## src/rtl/ldm_stm_sequencer.sv

```systemverilog
// ARM LDM/STM block-transfer sequencer: walks a register list lowest-first,
// issuing one req/ack memory beat per register and driving the register bank.
module ldm_stm_sequencer #(
    parameter int unsigned DATA_W = 32,
    parameter int unsigned RF_AW  = 5
) (
    input  logic              clk,
    input  logic              reset,
    input  logic              start,
    input  logic              is_load,
    input  logic              up,
    input  logic              pre,
    input  logic              writeback,
    input  logic [3:0]        base_reg,
    input  logic [DATA_W-1:0] base_addr,
    input  logic [15:0]       reg_list,
    input  logic [DATA_W-1:0] rf_read1,
    input  logic [DATA_W-1:0] mem_rdata,
    input  logic              mem_ack,
    output logic [RF_AW-1:0]  rf_address1,
    output logic [DATA_W-1:0] rf_write,
    output logic              rf_w,
    output logic [DATA_W-1:0] pc_write,
    output logic              pc_w,
    output logic [DATA_W-1:0] mem_addr,
    output logic [DATA_W-1:0] mem_wdata,
    output logic              mem_req,
    output logic              mem_we,
    output logic              busy,
    output logic              done
);

    typedef enum logic [2:0] {
        S_IDLE, S_SETUP, S_RD, S_MEM, S_WR, S_BASE_WB, S_DONE
    } state_t;

    state_t state, state_nxt;

    logic              is_load_q, up_q, pre_q, wb_q, wb_en_q;
    logic [3:0]        base_reg_q;
    logic [DATA_W-1:0] base_q, addr_q, data_q, final_q;
    logic [15:0]       list_q;

    logic [3:0]        cur;
    logic [15:0]       rem;
    logic [4:0]        n_regs;
    logic [DATA_W-1:0] span, start_addr, final_val;
    logic              wb_en_c;

    // Current register is the lowest set bit of the remaining list.
    always_comb begin
        cur    = 4'd0;
        n_regs = 5'd0;
        for (int i = 15; i >= 0; i--) begin
            if (list_q[i]) cur = 4'(i);
            n_regs = n_regs + 5'(list_q[i]);
        end
        rem = list_q & ~(16'd1 << cur);
    end

    // Descending modes still issue ascending addresses starting below the base.
    always_comb begin
        span       = DATA_W'(n_regs) << 2;
        final_val  = up_q ? base_q + span : base_q - span;
        if (up_q) start_addr = pre_q ? base_q + DATA_W'(4) : base_q;
        else      start_addr = pre_q ? base_q - span : base_q - span + DATA_W'(4);
        wb_en_c    = wb_q && (base_reg_q != 4'd15) && !(is_load_q && list_q[base_reg_q]);
    end

    always_ff @(posedge clk) begin
        if (reset) state <= S_IDLE;
        else       state <= state_nxt;
    end

    always_comb begin
        state_nxt = state;
        case (state)
            S_IDLE:    if (start) state_nxt = S_SETUP;
            S_SETUP:   if (list_q == 16'd0) state_nxt = S_DONE;
                       else                 state_nxt = is_load_q ? S_MEM : S_RD;
            S_RD:      state_nxt = S_MEM;
            S_MEM:     if (mem_ack) begin
                           if (is_load_q)          state_nxt = S_WR;
                           else if (rem != 16'd0)  state_nxt = S_RD;
                           else                    state_nxt = wb_en_q ? S_BASE_WB : S_DONE;
                       end
            S_WR:      if (rem != 16'd0) state_nxt = S_MEM;
                       else              state_nxt = wb_en_q ? S_BASE_WB : S_DONE;
            S_BASE_WB: state_nxt = S_DONE;
            S_DONE:    state_nxt = S_IDLE;
            default:   state_nxt = S_IDLE;
        endcase
    end

    // Transfer datapath: latched command, beat address and beat data.
    always_ff @(posedge clk) begin
        if (reset) begin
            is_load_q  <= 1'b0;
            up_q       <= 1'b0;
            pre_q      <= 1'b0;
            wb_q       <= 1'b0;
            wb_en_q    <= 1'b0;
            base_reg_q <= 4'd0;
            base_q     <= '0;
            addr_q     <= '0;
            data_q     <= '0;
            final_q    <= '0;
            list_q     <= 16'd0;
        end else begin
            case (state)
                S_IDLE: if (start) begin
                    is_load_q  <= is_load;
                    up_q       <= up;
                    pre_q      <= pre;
                    wb_q       <= writeback;
                    base_reg_q <= base_reg;
                    base_q     <= base_addr;
                    list_q     <= reg_list;
                end
                S_SETUP: begin
                    addr_q  <= start_addr;
                    final_q <= final_val;
                    wb_en_q <= wb_en_c;
                end
                S_RD: data_q <= rf_read1;
                S_MEM: if (mem_ack) begin
                    addr_q <= addr_q + DATA_W'(4);
                    if (is_load_q) data_q <= mem_rdata;
                    else           list_q <= rem;
                end
                S_WR: list_q <= rem;
                default: ;
            endcase
        end
    end

    // Outputs decode purely from registered state, so reset clears them at once.
    always_comb begin
        rf_address1 = '0;
        rf_write    = '0;
        rf_w        = 1'b0;
        pc_write    = '0;
        pc_w        = 1'b0;
        mem_addr    = '0;
        mem_wdata   = '0;
        mem_req     = 1'b0;
        mem_we      = 1'b0;
        busy        = (state != S_IDLE);
        done        = (state == S_DONE);
        case (state)
            S_RD: rf_address1 = RF_AW'(cur);
            S_MEM: begin
                mem_req   = 1'b1;
                mem_we    = ~is_load_q;
                mem_addr  = addr_q & ~DATA_W'(3);
                mem_wdata = is_load_q ? '0 : data_q;
            end
            S_WR: begin
                if (cur == 4'd15) begin
                    pc_w     = 1'b1;
                    pc_write = data_q & ~DATA_W'(3);
                end else begin
                    rf_w        = 1'b1;
                    rf_address1 = RF_AW'(cur);
                    rf_write    = data_q;
                end
            end
            S_BASE_WB: begin
                rf_w        = 1'b1;
                rf_address1 = RF_AW'(base_reg_q);
                rf_write    = final_q;
            end
            default: ;
        endcase
    end

endmodule

```

## config.mk

```make
export PLATFORM = ihp-sg13g2
export DESIGN_NAME = ldm_stm_sequencer
export DESIGN_NICKNAME = d
export VERILOG_FILES = /design/src/rtl/ldm_stm_sequencer.sv
export SDC_FILE = /design/constraint.sdc
export NUM_CORES = 1
export LEC_CHECK = 0
export CORE_UTILIZATION = 25
export CTS_CLUSTER_SIZE = 4
export DETAILED_ROUTE_END_ITERATION = 12
export DONT_BUFFER_PORTS = 1
export GPL_TIMING_DRIVEN = 0
export HOLD_SLACK_MARGIN = 0.05
export PLACE_DENSITY = 0.43
export SETUP_SLACK_MARGIN = 0.1
export SLEW_MARGIN = 20
export SYNTH_ARGS = -nofsm -noshare
export SYNTH_HDL_FRONTEND = slang
export SYNTH_SLANG_ARGS = --single-unit
export TNS_END_PERCENT = 5
```

## constraint.sdc

```tcl
create_clock -name clk -period 6.7 [get_ports clk]
set_input_delay 2.01 -clock clk [delete_from_list [all_inputs] [get_ports clk]]
set_output_delay 2.01 -clock clk [all_outputs]
set_load 0.01 [all_outputs]
```

==> flow_summary.toml, run 1 <==
[clocking]
clock_path_buffers = 3
cts.htree.levels = 5
postCtsHoldBufs = 0
clock-sinks = 154
cts_tree = "built"
cts_setup_buffers = 0
cts_buffers = 49
clkLatencyLatePin_ns = 0.30
clkTransAtPathRegs_ns = 0.02
cts_root_buf = "buf_16"
cts.repair.resized = 0

[setup_path]
r2r_end = "addr_q[31]$_SDFFE_PP0P_"
cp-startpoint = "state[0]$_SDFFE_PP0P_"
critical-path-top-delay-family = "buffers and inverters"
slowest_stage = "buf_1"
crit_arrival_ns = 2.91
worst_setup_path_start_kind = "register"
critical_path_class = "register to primary output"
reg2reg_depth = 29
cp-endpoint = "mem_addr[29]"
slowest_delay_ns = 0.41
worstPathMaxFanout = 8
worstSetupEndpointType = "primary output"
r2r_setup_slack_ns = 2.30
crit_cells = 14
crit_chain = "buf_1 > buf_1 > nor2b_1 > buf_1 > nand2_1 > buf_1 > buf_1 > buf_1 > buf_1 > buf_1 > buf_1 > buf_1 > buf_1 > nor2_1"
r2r-start = "list_q[9]$_SDFFE_PP0P_"
crit_top_cell = "buf_1"
cp_num_buf_inv = 11
cp.required_ns = 4.69

[layout]
fin_cells = 2199
antennaDiodeCount = 0
area_growth_pct = 18.4
final_nets = 2319
drive_gt1_share_pct = 4.37

[pwr]
p_switching_mw = 2.75
seq_power_share_pct = 25.6
pwr-share-clk_pct = 21.8
p_leak_nw = 4120
power.density_nw_per_um2 = 246
power.internal_mw = 4.00
power_frac_comb_pct = 52.6
switching_share_pct = 40.7
ir_worst_vdd_mv = 8.93

[logic_synthesis]
syn_inst = 1866
synth_ff_type = "dfrbpq_1"
avgSynthCellArea_um2 = 12.4
syn-cell-area_um2 = 23200
synth_cell_types = 36
ys_ff_latch = 154
yosysWarnings = 1
synth-seq-area-share_pct = 32.6

[sta]
hold_viol_final = 0
fanout_violations = 1
timing.fmax_mhz = 203
timing.hold.ws_ns = 0.292
period_needed_ns = 4.92
worst_pin_slew_ns = 0.644
clock-skew-final_ns = 0.0103
fin_setup_tns_ns = 0
relSlewSlack_pct = 74.3
rsz0062_at_grt = "no"
setup_viol = 0
drv_slew = 0
setup_ws_ns = 1.78
min_period_over_period_pct = 73.5

[flow_run]
cap_violations = 0

[outcome]
failed_checks = "fanout limit"
status = "complete, but fails checks"

[route]
wl_metal3_mm = 39.4
wl_metal2_mm = 35.5
postRouteAntennaNets = 0
viasPerCell = 6.21
routed_wl_mm = 77.5
drc = 0
first_pass_iters = 5
vias = 13655
wl_per_cell_um = 35.2
dr_wl_metal4_mm = 2.50
drt-initial-drc-count = 812

[placement]
dp_cells = 2141
dp_hpwl_mm = 65.2
dp_slack_ns = 2.12
place_congestion = 0.583
port_buffers = 0

[global_routing]
grt_antenna_before_repair = 0
grt.total_usage_pct = 8.64
grt_max_degree = 17
grt_pass1_vias = 13819
gr-total-overflow = 0
grt_pass1_wl_mm = 111

[floorplan]
tap_cells = 0
num_rows = 80
ios = 263
die_x_um = 339
start_util_pct = 25.2
core_region_area_um2 = 91900
die_h_um = 339
dieArea_um2 = 115000

[hold_path]
hold_class = "register to register"
==> placed cells by master (no fill, tap or decap), types with 27 or more instances in the layout <==
master,synthesis,layout
buf_1,204,325
nand2_1,274,274
nor2_1,185,185
o21ai_1,167,167
dfrbpq_1,154,154
tiehi,1,154
a21oi_1,144,144
and2_1,117,117
inv_1,83,89
a22oi_1,82,82
nand3_1,73,73
xnor2_1,65,65
buf_16,1,50
nor3_1,49,49
xor2_1,27,27
==> metal layers <==
layer,global-route usage (%),share of wire (%)
Metal5,0,0.092
Metal4,0.0549,3.2
Metal3,15.6,51
Metal2,19.2,46
==> worst min path at each step <==
stage / start / end / slack (ns) / cells past startpoint
after global routing: base_q[1]$_SDFFE_PP0P_ / final_q[1]$_SDFFE_PP0P_ / 0.32 / 2
after CTS: base_q[1]$_SDFFE_PP0P_ / final_q[1]$_SDFFE_PP0P_ / 0.29 / 2
final: base_q[1]$_SDFFE_PP0P_ / final_q[1]$_SDFFE_PP0P_ / 0.29 / 2
after detailed placement: base_q[1]$_SDFFE_PP0P_ / final_q[1]$_SDFFE_PP0P_ / 0.29 / 2
after global placement: base_q[0]$_SDFFE_PP0P_ / final_q[0]$_SDFFE_PP0P_ / 0.28 / 2
after floorplan: final_q[10]$_SDFFE_PP0P_ / final_q[10]$_SDFFE_PP0P_ / 0.27 / 2
==> flip-flops by register name, indices dropped and copies added (netlist names), 3 cells and up <==
register,cells
base_reg_q,4
final_q,32
addr_q,30
list_q,16
data_q,32
base_q,32
state,3
==> cell type report <==
cell class / instances / area, um^2
sequential: 154 / 7540
buffer: 241 / 2010
inverter: 83 / 452
fill: 6386 / 64400
multi-input combinational: 1386 / 13200
timing repair buffer: 121 / 878
clock buffer: 49 / 2220
clock inverter: 6 / 32.7
tie: 159 / 1150
==> tightest hold or removal path: cells and delay by family, from the launching register on <==
kind               cells  cell delay, ns
AOI/OAI and AO/OA      1            0.05
DFF                    1            0.17
and+or+nand+nor        1            0.03
==> kinds of logic after synthesis <==
| logic type | Yosys count | synth area share (%) |
|---|---|---|
| AOI/OAI and AO/OA | 434 | 18.5 |
| xor gates and xnor gates | 92 | 5.76 |
| buffers and inverters | 324 | 10.6 |
| DFF | 154 | 32.6 |
| muxes | 14 | 1.44 |
| other | 2 | 0.0627 |
| and+or+nand+nor | 846 | 31.1 |
==> metrics by stage <==
stage / instance area, um^2 / total power, mW / util [%]
floorplan: 24300 / 4.13 / -
global placement: 24300 / 5.13 / 26.5
detailed placement: 25200 / 5.27 / 27.4
CTS: 27400 / 6.76 / 29.8
global route: 27400 / 7.20 / 29.9
finish: 27400 / 6.76 / 29.9
==> cells in the mapped netlist (13+ instances only) <==
library cell  instances  area share [%]
a21oi_1             144             5.6
inv_1                83             1.9
nor2_1              185             5.8
a21o_1               16            0.88
dfrbpq_1            154              33
xnor2_1              65             4.1
a22oi_1              82             3.8
nor4_1               22             1.0
nor3_1               49             1.9
xor2_1               27             1.7
nand4_1              19            0.89
buf_1               204             6.4
buf_2                17            0.67
nor2b_1              19            0.74
buf_4                13            0.81
nand2b_1             18            0.70
nand2_1             274             8.6
a221oi_1             22             1.4
or2_1                17            0.67
and3_1               14            0.77
nand3_1              73             2.9
o21ai_1             167             6.5
and2_1              117             4.6
==> power by group through the flow <==
stage | clock, mW | combinational, mW | sequential (mW)
6_report | 1.47 | 3.56 | 1.73
3_5_place_dp | 0 | 3.52 | 1.74
3_3_place_gp | 0 | 3.39 | 1.74
4_1_cts | 1.49 | 3.54 | 1.74
2_1_floorplan | 0 | 2.44 | 1.69
5_1_grt | 1.53 | 3.91 | 1.76
Power figures use the tool's default switching activity.
==> inputs of run 2 (changes only) <==
--- a/config.mk
+++ b/config.mk
@@ -5,13 +5,14 @@
 export SDC_FILE = /design/constraint.sdc
 export NUM_CORES = 1
 export LEC_CHECK = 0
+export ABC_AREA = 1
 export CORE_UTILIZATION = 25
 export CTS_CLUSTER_SIZE = 4
 export DETAILED_ROUTE_END_ITERATION = 12
 export DONT_BUFFER_PORTS = 1
 export GPL_TIMING_DRIVEN = 0
 export HOLD_SLACK_MARGIN = 0.05
-export PLACE_DENSITY = 0.43
+export PLACE_DENSITY = 0.44
 export SETUP_SLACK_MARGIN = 0.1
 export SLEW_MARGIN = 20
 export SYNTH_ARGS = -nofsm -noshare
==> constraint.sdc (replaced) <==
create_clock -name clk -period 4.4 [get_ports clk]
set_input_delay 1.32 -clock clk [delete_from_list [all_inputs] [get_ports clk]]
set_output_delay 1.32 -clock clk [all_outputs]
set_load 0.01 [all_outputs]
==> run 2 against run 1 <==
The flow finishes with violations (fanout limit, setup timing). Design area rose by 2.6%. Setup slack got worse by 2.0 ns. Clock power rose by 52%. Register-to-register slack got worse by 2.5 ns. Die area fell by 0.69%. Global-route usage rose by 0.35 points. Sequential share of layout area fell by 0.68 points. Synthesized cell count rose by 5.5%.
==> flow_summary.toml, run 2 <==
[clocking]
clkLatencyLatePin_ns = 0.31
clock_path_buffers = 3
clkTransAtPathRegs_ns = 0.02
cts.htree.levels = 5
cts_tree = "built"
cts_buffers = 49
cts_root_buf = "buf_16"
clock-sinks = 154
postCtsHoldBufs = 0

[floorplan]
core_region_area_um2 = 90400
num_rows = 79
die_x_um = 338
die_h_um = 338
tap_cells = 0
ios = 263
dieArea_um2 = 114000
start_util_pct = 25.4

[logic_synthesis]
yosysWarnings = 1
synth.most_common_cell = "a21oi_1"
syn_inst = 1968
synth_area_leaders = "dfrbpq_1 33%, a21oi_1 12%, o21ai_1 8.8%"
synth_ff_type = "dfrbpq_1"
synth-seq-area-share_pct = 32.8
syn-cell-area_um2 = 23000
synth_top_area_cell = "dfrbpq_1"
synth_top_cell_area_share_pct = 32.8
avgSynthCellArea_um2 = 11.7
synth_cell_types = 39
synthTopCellsByCount = "302 x a21oi_1, 274 x nand2_1, 228 x nor2_1"
ys_ff_latch = 154

[layout]
final_common_cell = "buf_1"
top_regs = "base_q (32), data_q (32), final_q (32)"
fillers = 6327
fin_cells = 2376
final_nets = 2496
antennaDiodeCount = 0
area_growth_pct = 22.5
final_area_um2 = 28200
final_cell_mix = "313 x buf_1, 293 x a21oi_1, 236 x nand2_1, 223 x inv_1, 223 x o21ai_1"
drive_gt1_share_pct = 10.6

[setup_path]
reg2reg_depth = 50
crit_top_cell = "nand2_2"
worstPathMaxFanout = 6
slowest_stage = "dfrbpq_2"
r2r-start = "list_q[14]$_SDFFE_PP0P_"
worstSetupEndpointType = "register"
worst_setup_path_start_kind = "register"
cp-startpoint = "list_q[14]$_SDFFE_PP0P_"
slowest_delay_ns = 0.19
crit_arrival_ns = 4.79
r2r_setup_slack_ns = -0.22
cp.required_ns = 4.57
critical_path_class = "register to register"

[sta]
relSlewSlack_pct = 83.0
setup_ws_ns = -0.221
clock-skew-final_ns = 0.0121
fanout_violations = 1
period_needed_ns = 4.62
setup_viol = 22
worst_pin_slew_ns = 0.427
drv_slew = 0
hold_viol_final = 0
timing.fmax_mhz = 216
rsz0062_at_grt = "yes"
min_period_over_period_pct = 105

[placement]
placed_cell_area_um2 = 24800
dp_cells = 2214
port_buffers = 0
place_congestion = 0.594
dp_hpwl_mm = 66.3

[route]
first_pass_iters = 5
drt-initial-drc-count = 764
routed_wl_mm = 80.2
postRouteAntennaNets = 0
vias = 14133
viasPerCell = 5.95
drc = 0
wl_per_cell_um = 33.8

[hold_path]
min_path_cells = 2
min_from = "wb_q$_SDFFE_PP0P_"
hold_class = "register to register"

[pwr]
power.density_nw_per_um2 = 298
switching_share_pct = 37.3
seq_power_share_pct = 29.8
p_leak_nw = 3980
p_total_mw = 8.39
pwr-share-clk_pct = 26.6
power.internal_mw = 5.25
p_switching_mw = 3.13
power_frac_comb_pct = 43.6
ir_worst_vdd_mv = 10.3

[global_routing]
grt_pass1_vias = 14525
gr-total-overflow = 0
grt_antenna_before_repair = 0
grt_pass1_wl_mm = 112
grt_max_degree = 17
grt.total_usage_pct = 8.99

[outcome]
status = "complete, but fails checks"
failed_checks = "fanout limit, setup timing"

[flow_run]
cap_violations = 0
==> run 2: cell count changes in the layout (fill, tap and decap cells not counted), moves of 27 or more <==
cell	previous run	this run
nand2_2	0	79
a21oi_1	144	293
nor2b_1	19	46
and2_1	117	5
inv_1	89	223
nor2_2	0	30
o21ai_1	167	223
nand2_1	274	236
a22oi_1	82	1
==> run 2: timing repair <==
item,in CTS,in global routing
gates resized for setup,51,34
cloned,0,0
setup buffers,67,33
endpoints found under the setup margin,29,52
pin swaps,48,40
==> run 2: cell families (layout without fill, tap and decap cells) <==
| group | after synthesis | in the layout | share of synthesized area (%) |
|---|---|---|---|
| other | 2 | 159 | 0.0631 |
| AO/OA/AOI/OAI | 548 | 548 | 22.1 |
| XOR/XNOR | 58 | 58 | 3.66 |
| buffers and inverters | 392 | 643 | 12.1 |
| flip-flops | 154 | 154 | 32.8 |
| AND/OR/NAND/NOR | 814 | 814 | 29.2 |
==> run 2: critical path, delay by kind of cell, from the launching register on <==
family	cells	cell delay, ns
buffers and inverters	11	1.04
flip-flops	1	0.19
AND/OR/NAND/NOR	35	2.84
AO/OA/AOI/OAI	3	0.30
XOR/XNOR	1	0.12
==> run 2: final timing paths <==
kind	end
hold / removal	wb_q$_SDFFE_PP0P_
setup / recovery	addr_q[22]$_SDFFE_PP0P_
setup reg to reg	addr_q[22]$_SDFFE_PP0P_
hold reg to reg	wb_q$_SDFFE_PP0P_
==> run 2: cell type report <==
class                      count  area (um^2)  share of cell area [%]
tie                          159         1150                    4.10
clock inverter                 6         32.7                   0.116
multi-input combinational   1420        12900                    45.9
sequential                   154         7550                    26.8
inverter                     235         1360                    4.83
clock buffer                  49         2220                    7.89
buffer                       157         1450                    5.14
timing repair buffer         196         1460                    5.17
==> run 2: per-stage QoR <==
step	hold slack [ns]	setup WS, ns	utilization, %	setup TNS (ns)
floorplan	0.266	0.417	-	0
global placement	0.282	-0.411	26.7	-4.25
detailed placement	0.280	-0.432	27.4	-4.76
CTS	0.287	-0.111	30.6	-0.801
global route	0.315	-0.647	31.1	-15.76
finish	0.287	-0.221	31.1	-2.30
==> run 2: metal layers <==
metal	share of wire (%)	vias up	track usage (%)	routed length [um]
Metal5	0.16	-	0.0422	130
Metal4	3.0	10	0.141	2430
Metal3	51	339	16.8	41100
Metal2	46	6607	19.1	36600
Metal1	-	7177	-	-
==> run 2: power by group through the flow <==
stage | sequential [mW] | clock (mW) | combinational [mW]
after CTS | 2.50 | 2.25 | 3.52
final | 2.50 | 2.23 | 3.66
after detailed placement | 2.51 | 0 | 3.22
after global routing | 2.52 | 2.32 | 4.04
after global placement | 2.50 | 0 | 3.11
after floorplan | 2.47 | 0 | 2.25
==> inputs of run 3 (changes only) <==
--- a/config.mk
+++ b/config.mk
@@ -5,15 +5,14 @@
 export SDC_FILE = /design/constraint.sdc
 export NUM_CORES = 1
 export LEC_CHECK = 0
-export ABC_AREA = 1
 export CORE_UTILIZATION = 25
 export CTS_CLUSTER_SIZE = 4
 export DETAILED_ROUTE_END_ITERATION = 12
 export DONT_BUFFER_PORTS = 1
-export GPL_TIMING_DRIVEN = 0
 export HOLD_SLACK_MARGIN = 0.05
 export PLACE_DENSITY = 0.44
 export SETUP_SLACK_MARGIN = 0.1
+export SKIP_LAST_GASP = 1
 export SLEW_MARGIN = 20
 export SYNTH_ARGS = -nofsm -noshare
 export SYNTH_HDL_FRONTEND = slang
==> run 3 against run 2 <==
The run ends with fanout limit unresolved. Sequential share of layout area increased by 2.6 points. Clock skew fell by 0.0058 ns. Sequential power up 11%. Largest cell class unchanged. Design area fell by 9.0%. Critical path type is now register to primary output. Flip-flop and latch count stayed put. Global-route usage shrank 1.6 points. Non-clock buffer count is 211 lower. Clock power barely moved. Via count decreased by 11%. First-iteration DRC count shrank 20%. Routed wire length shrank 18%.
==> flow_summary.toml, run 3 (synthesis gave the netlist of run 1 again) <==
[clocking]
cts_setup_buffers = 0
cts_root_buf = "buf_16"
cts_buffers = 49
postCtsHoldBufs = 0
clkTransAtPathRegs_ns = 0.02
clock-sinks = 154
clock_path_buffers = 3
clkLatencyLatePin_ns = 0.30
cts.htree.levels = 5
cts_tree = "built"

[global_routing]
grt_antenna_before_repair = 0
grt.total_usage_pct = 7.38
gr-total-overflow = 0
grt_max_degree = 140
grt_pass1_wl_mm = 97.1
grt_pass1_vias = 13068

[sta]
worst_pin_slew_ns = 0.605
fanout_violations = 1
timing.fmax_mhz = 250
min_period_over_period_pct = 90.9
period_needed_ns = 4.00
fin_setup_tns_ns = 0
setup_viol = 0
relSlewSlack_pct = 75.9
clock-skew-final_ns = 0.00622
drv_slew = 0
hold_viol_final = 0
rsz0062_at_grt = "yes"

[floorplan]
core_region_area_um2 = 91900
dieArea_um2 = 115000
ios = 263
tap_cells = 0
die_h_um = 339
start_util_pct = 25.2
num_rows = 80
die_x_um = 339

[route]
postRouteAntennaNets = 0
routed_wl_mm = 66.1
viasPerCell = 6.32
first_pass_iters = 5
wl_per_cell_um = 33.4
drc = 0
vias = 12513
drt-initial-drc-count = 614

[hold_path]
hold_class = "register to register"

[layout]
final_nets = 2099
drive_gt1_share_pct = 3.18
top_regs = "base_q (32), data_q (32), final_q (32)"
area_growth_pct = 10.5
final_cell_mix = "274 x nand2_1, 184 x nor2_1, 167 x o21ai_1, 154 x dfrbpq_1, 154 x tiehi"
final_common_cell = "nand2_1"
antennaDiodeCount = 0
fin_util_pct = 27.9
final_area_um2 = 25600

[setup_path]
r2r_setup_slack_ns = 0.42
worstSetupEndpointType = "primary output"
critical_path_class = "register to primary output"
cp.required_ns = 3.08
crit_arrival_ns = 2.68
worstPathMaxFanout = 8
worst_setup_path_start_kind = "register"

[pwr]
power_frac_comb_pct = 47.8
ir_worst_vdd_mv = 15.8
pwr-share-clk_pct = 23.2
power.density_nw_per_um2 = 373
power.internal_mw = 5.71
p_leak_nw = 4210
switching_share_pct = 40.2
p_switching_mw = 3.85
seq_power_share_pct = 29.0

[placement]
port_buffers = 0
dp_hpwl_mm = 54.5
placed_cell_area_um2 = 23400
place_congestion = 0.586

[flow_run]
cap_violations = 0

[outcome]
failed_checks = "fanout limit"
status = "complete, but fails checks"
==> run 3: cell types whose count changed in the layout (fill, tap and decap cells not counted), sizes merged, moves of 81 or more <==
cell	change
a21oi	-163
buf	-208
and2	+112
inv	-152
a22oi	+81
==> run 3: power by group through the flow <==
stage / Sequential [mW] / Clock [mW] / Combinational [mW]
global route: 2.82 / 2.32 / 5.08
CTS: 2.78 / 2.25 / 4.57
detailed placement: 2.79 / 0 / 4.55
global placement: 2.79 / 0 / 4.56
finish: 2.77 / 2.22 / 4.57
floorplan: 2.57 / 0 / 3.71
==> run 3: final timing paths <==
kind                                start                       to  cells after the start
hold / removal     base_q[0]$_SDFFE_PP0P_  final_q[0]$_SDFFE_PP0P_                      2
setup / recovery  list_q[15]$_SDFFE_PP0P_             pc_write[17]                     15
setup reg to reg   list_q[0]$_SDFFE_PP0P_  addr_q[31]$_SDFFE_PP0P_                     20
hold reg to reg    base_q[0]$_SDFFE_PP0P_  final_q[0]$_SDFFE_PP0P_                      2
==> run 3: per-stage QoR <==
stage	worst slack, ns	std cells	total power, mW	hold slack [ns]
2_1_floorplan	1.16	2023	6.29	0.267
3_3_place_gp	0.601	1924	7.35	0.287
3_5_place_dp	0.486	1924	7.34	0.290
4_1_cts	0.275	1979	9.60	0.286
5_1_grt	0.0789	1979	10.2	0.305
6_report	0.403	1979	9.56	0.292
==> run 3: repair_timing <==
action,4_1_cts,5_1_grt
endpoints found under the hold margin,0,0
resized for setup,0,1
setup endpoints to repair,0,17
==> run 3: area by class of cell <==
| type | instances | area, um^2 |
|---|---|---|
| Fill cell | 6442 | 66300 |
| Clock inverter | 6 | 32.7 |
| Tie cell | 159 | 1150 |
| Timing Repair Buffer | 142 | 1050 |
| Inverter | 83 | 452 |
| Multi-Input combinational cell | 1386 | 13200 |
| Sequential cell | 154 | 7540 |
| Clock buffer | 49 | 2220 |
==> run 3: routing by layer <==
layer   up-vias  wire [um]  GRT usage [%]
Metal5        -          0              0
Metal4        0       1540         0.0586
Metal3      248      34400           13.6
Metal2     5854      30100           15.9
Metal1     6411          -              -
==> run 3: critical path, stage by stage (launching register included) <==
cell and delay (ns):
dfrbpq_1 0.23, buf_1 0.16, nor2b_1 0.14, o21ai_1 0.07, a21oi_1 0.09, o21ai_1 0.07, a21oi_1 0.09, o21ai_1 0.08
a21oi_1 0.14, nand2_1 0.21, or2_1 0.23, nor2_2 0.16, buf_2 0.16, buf_1 0.18, buf_1 0.20, and2_1 0.16
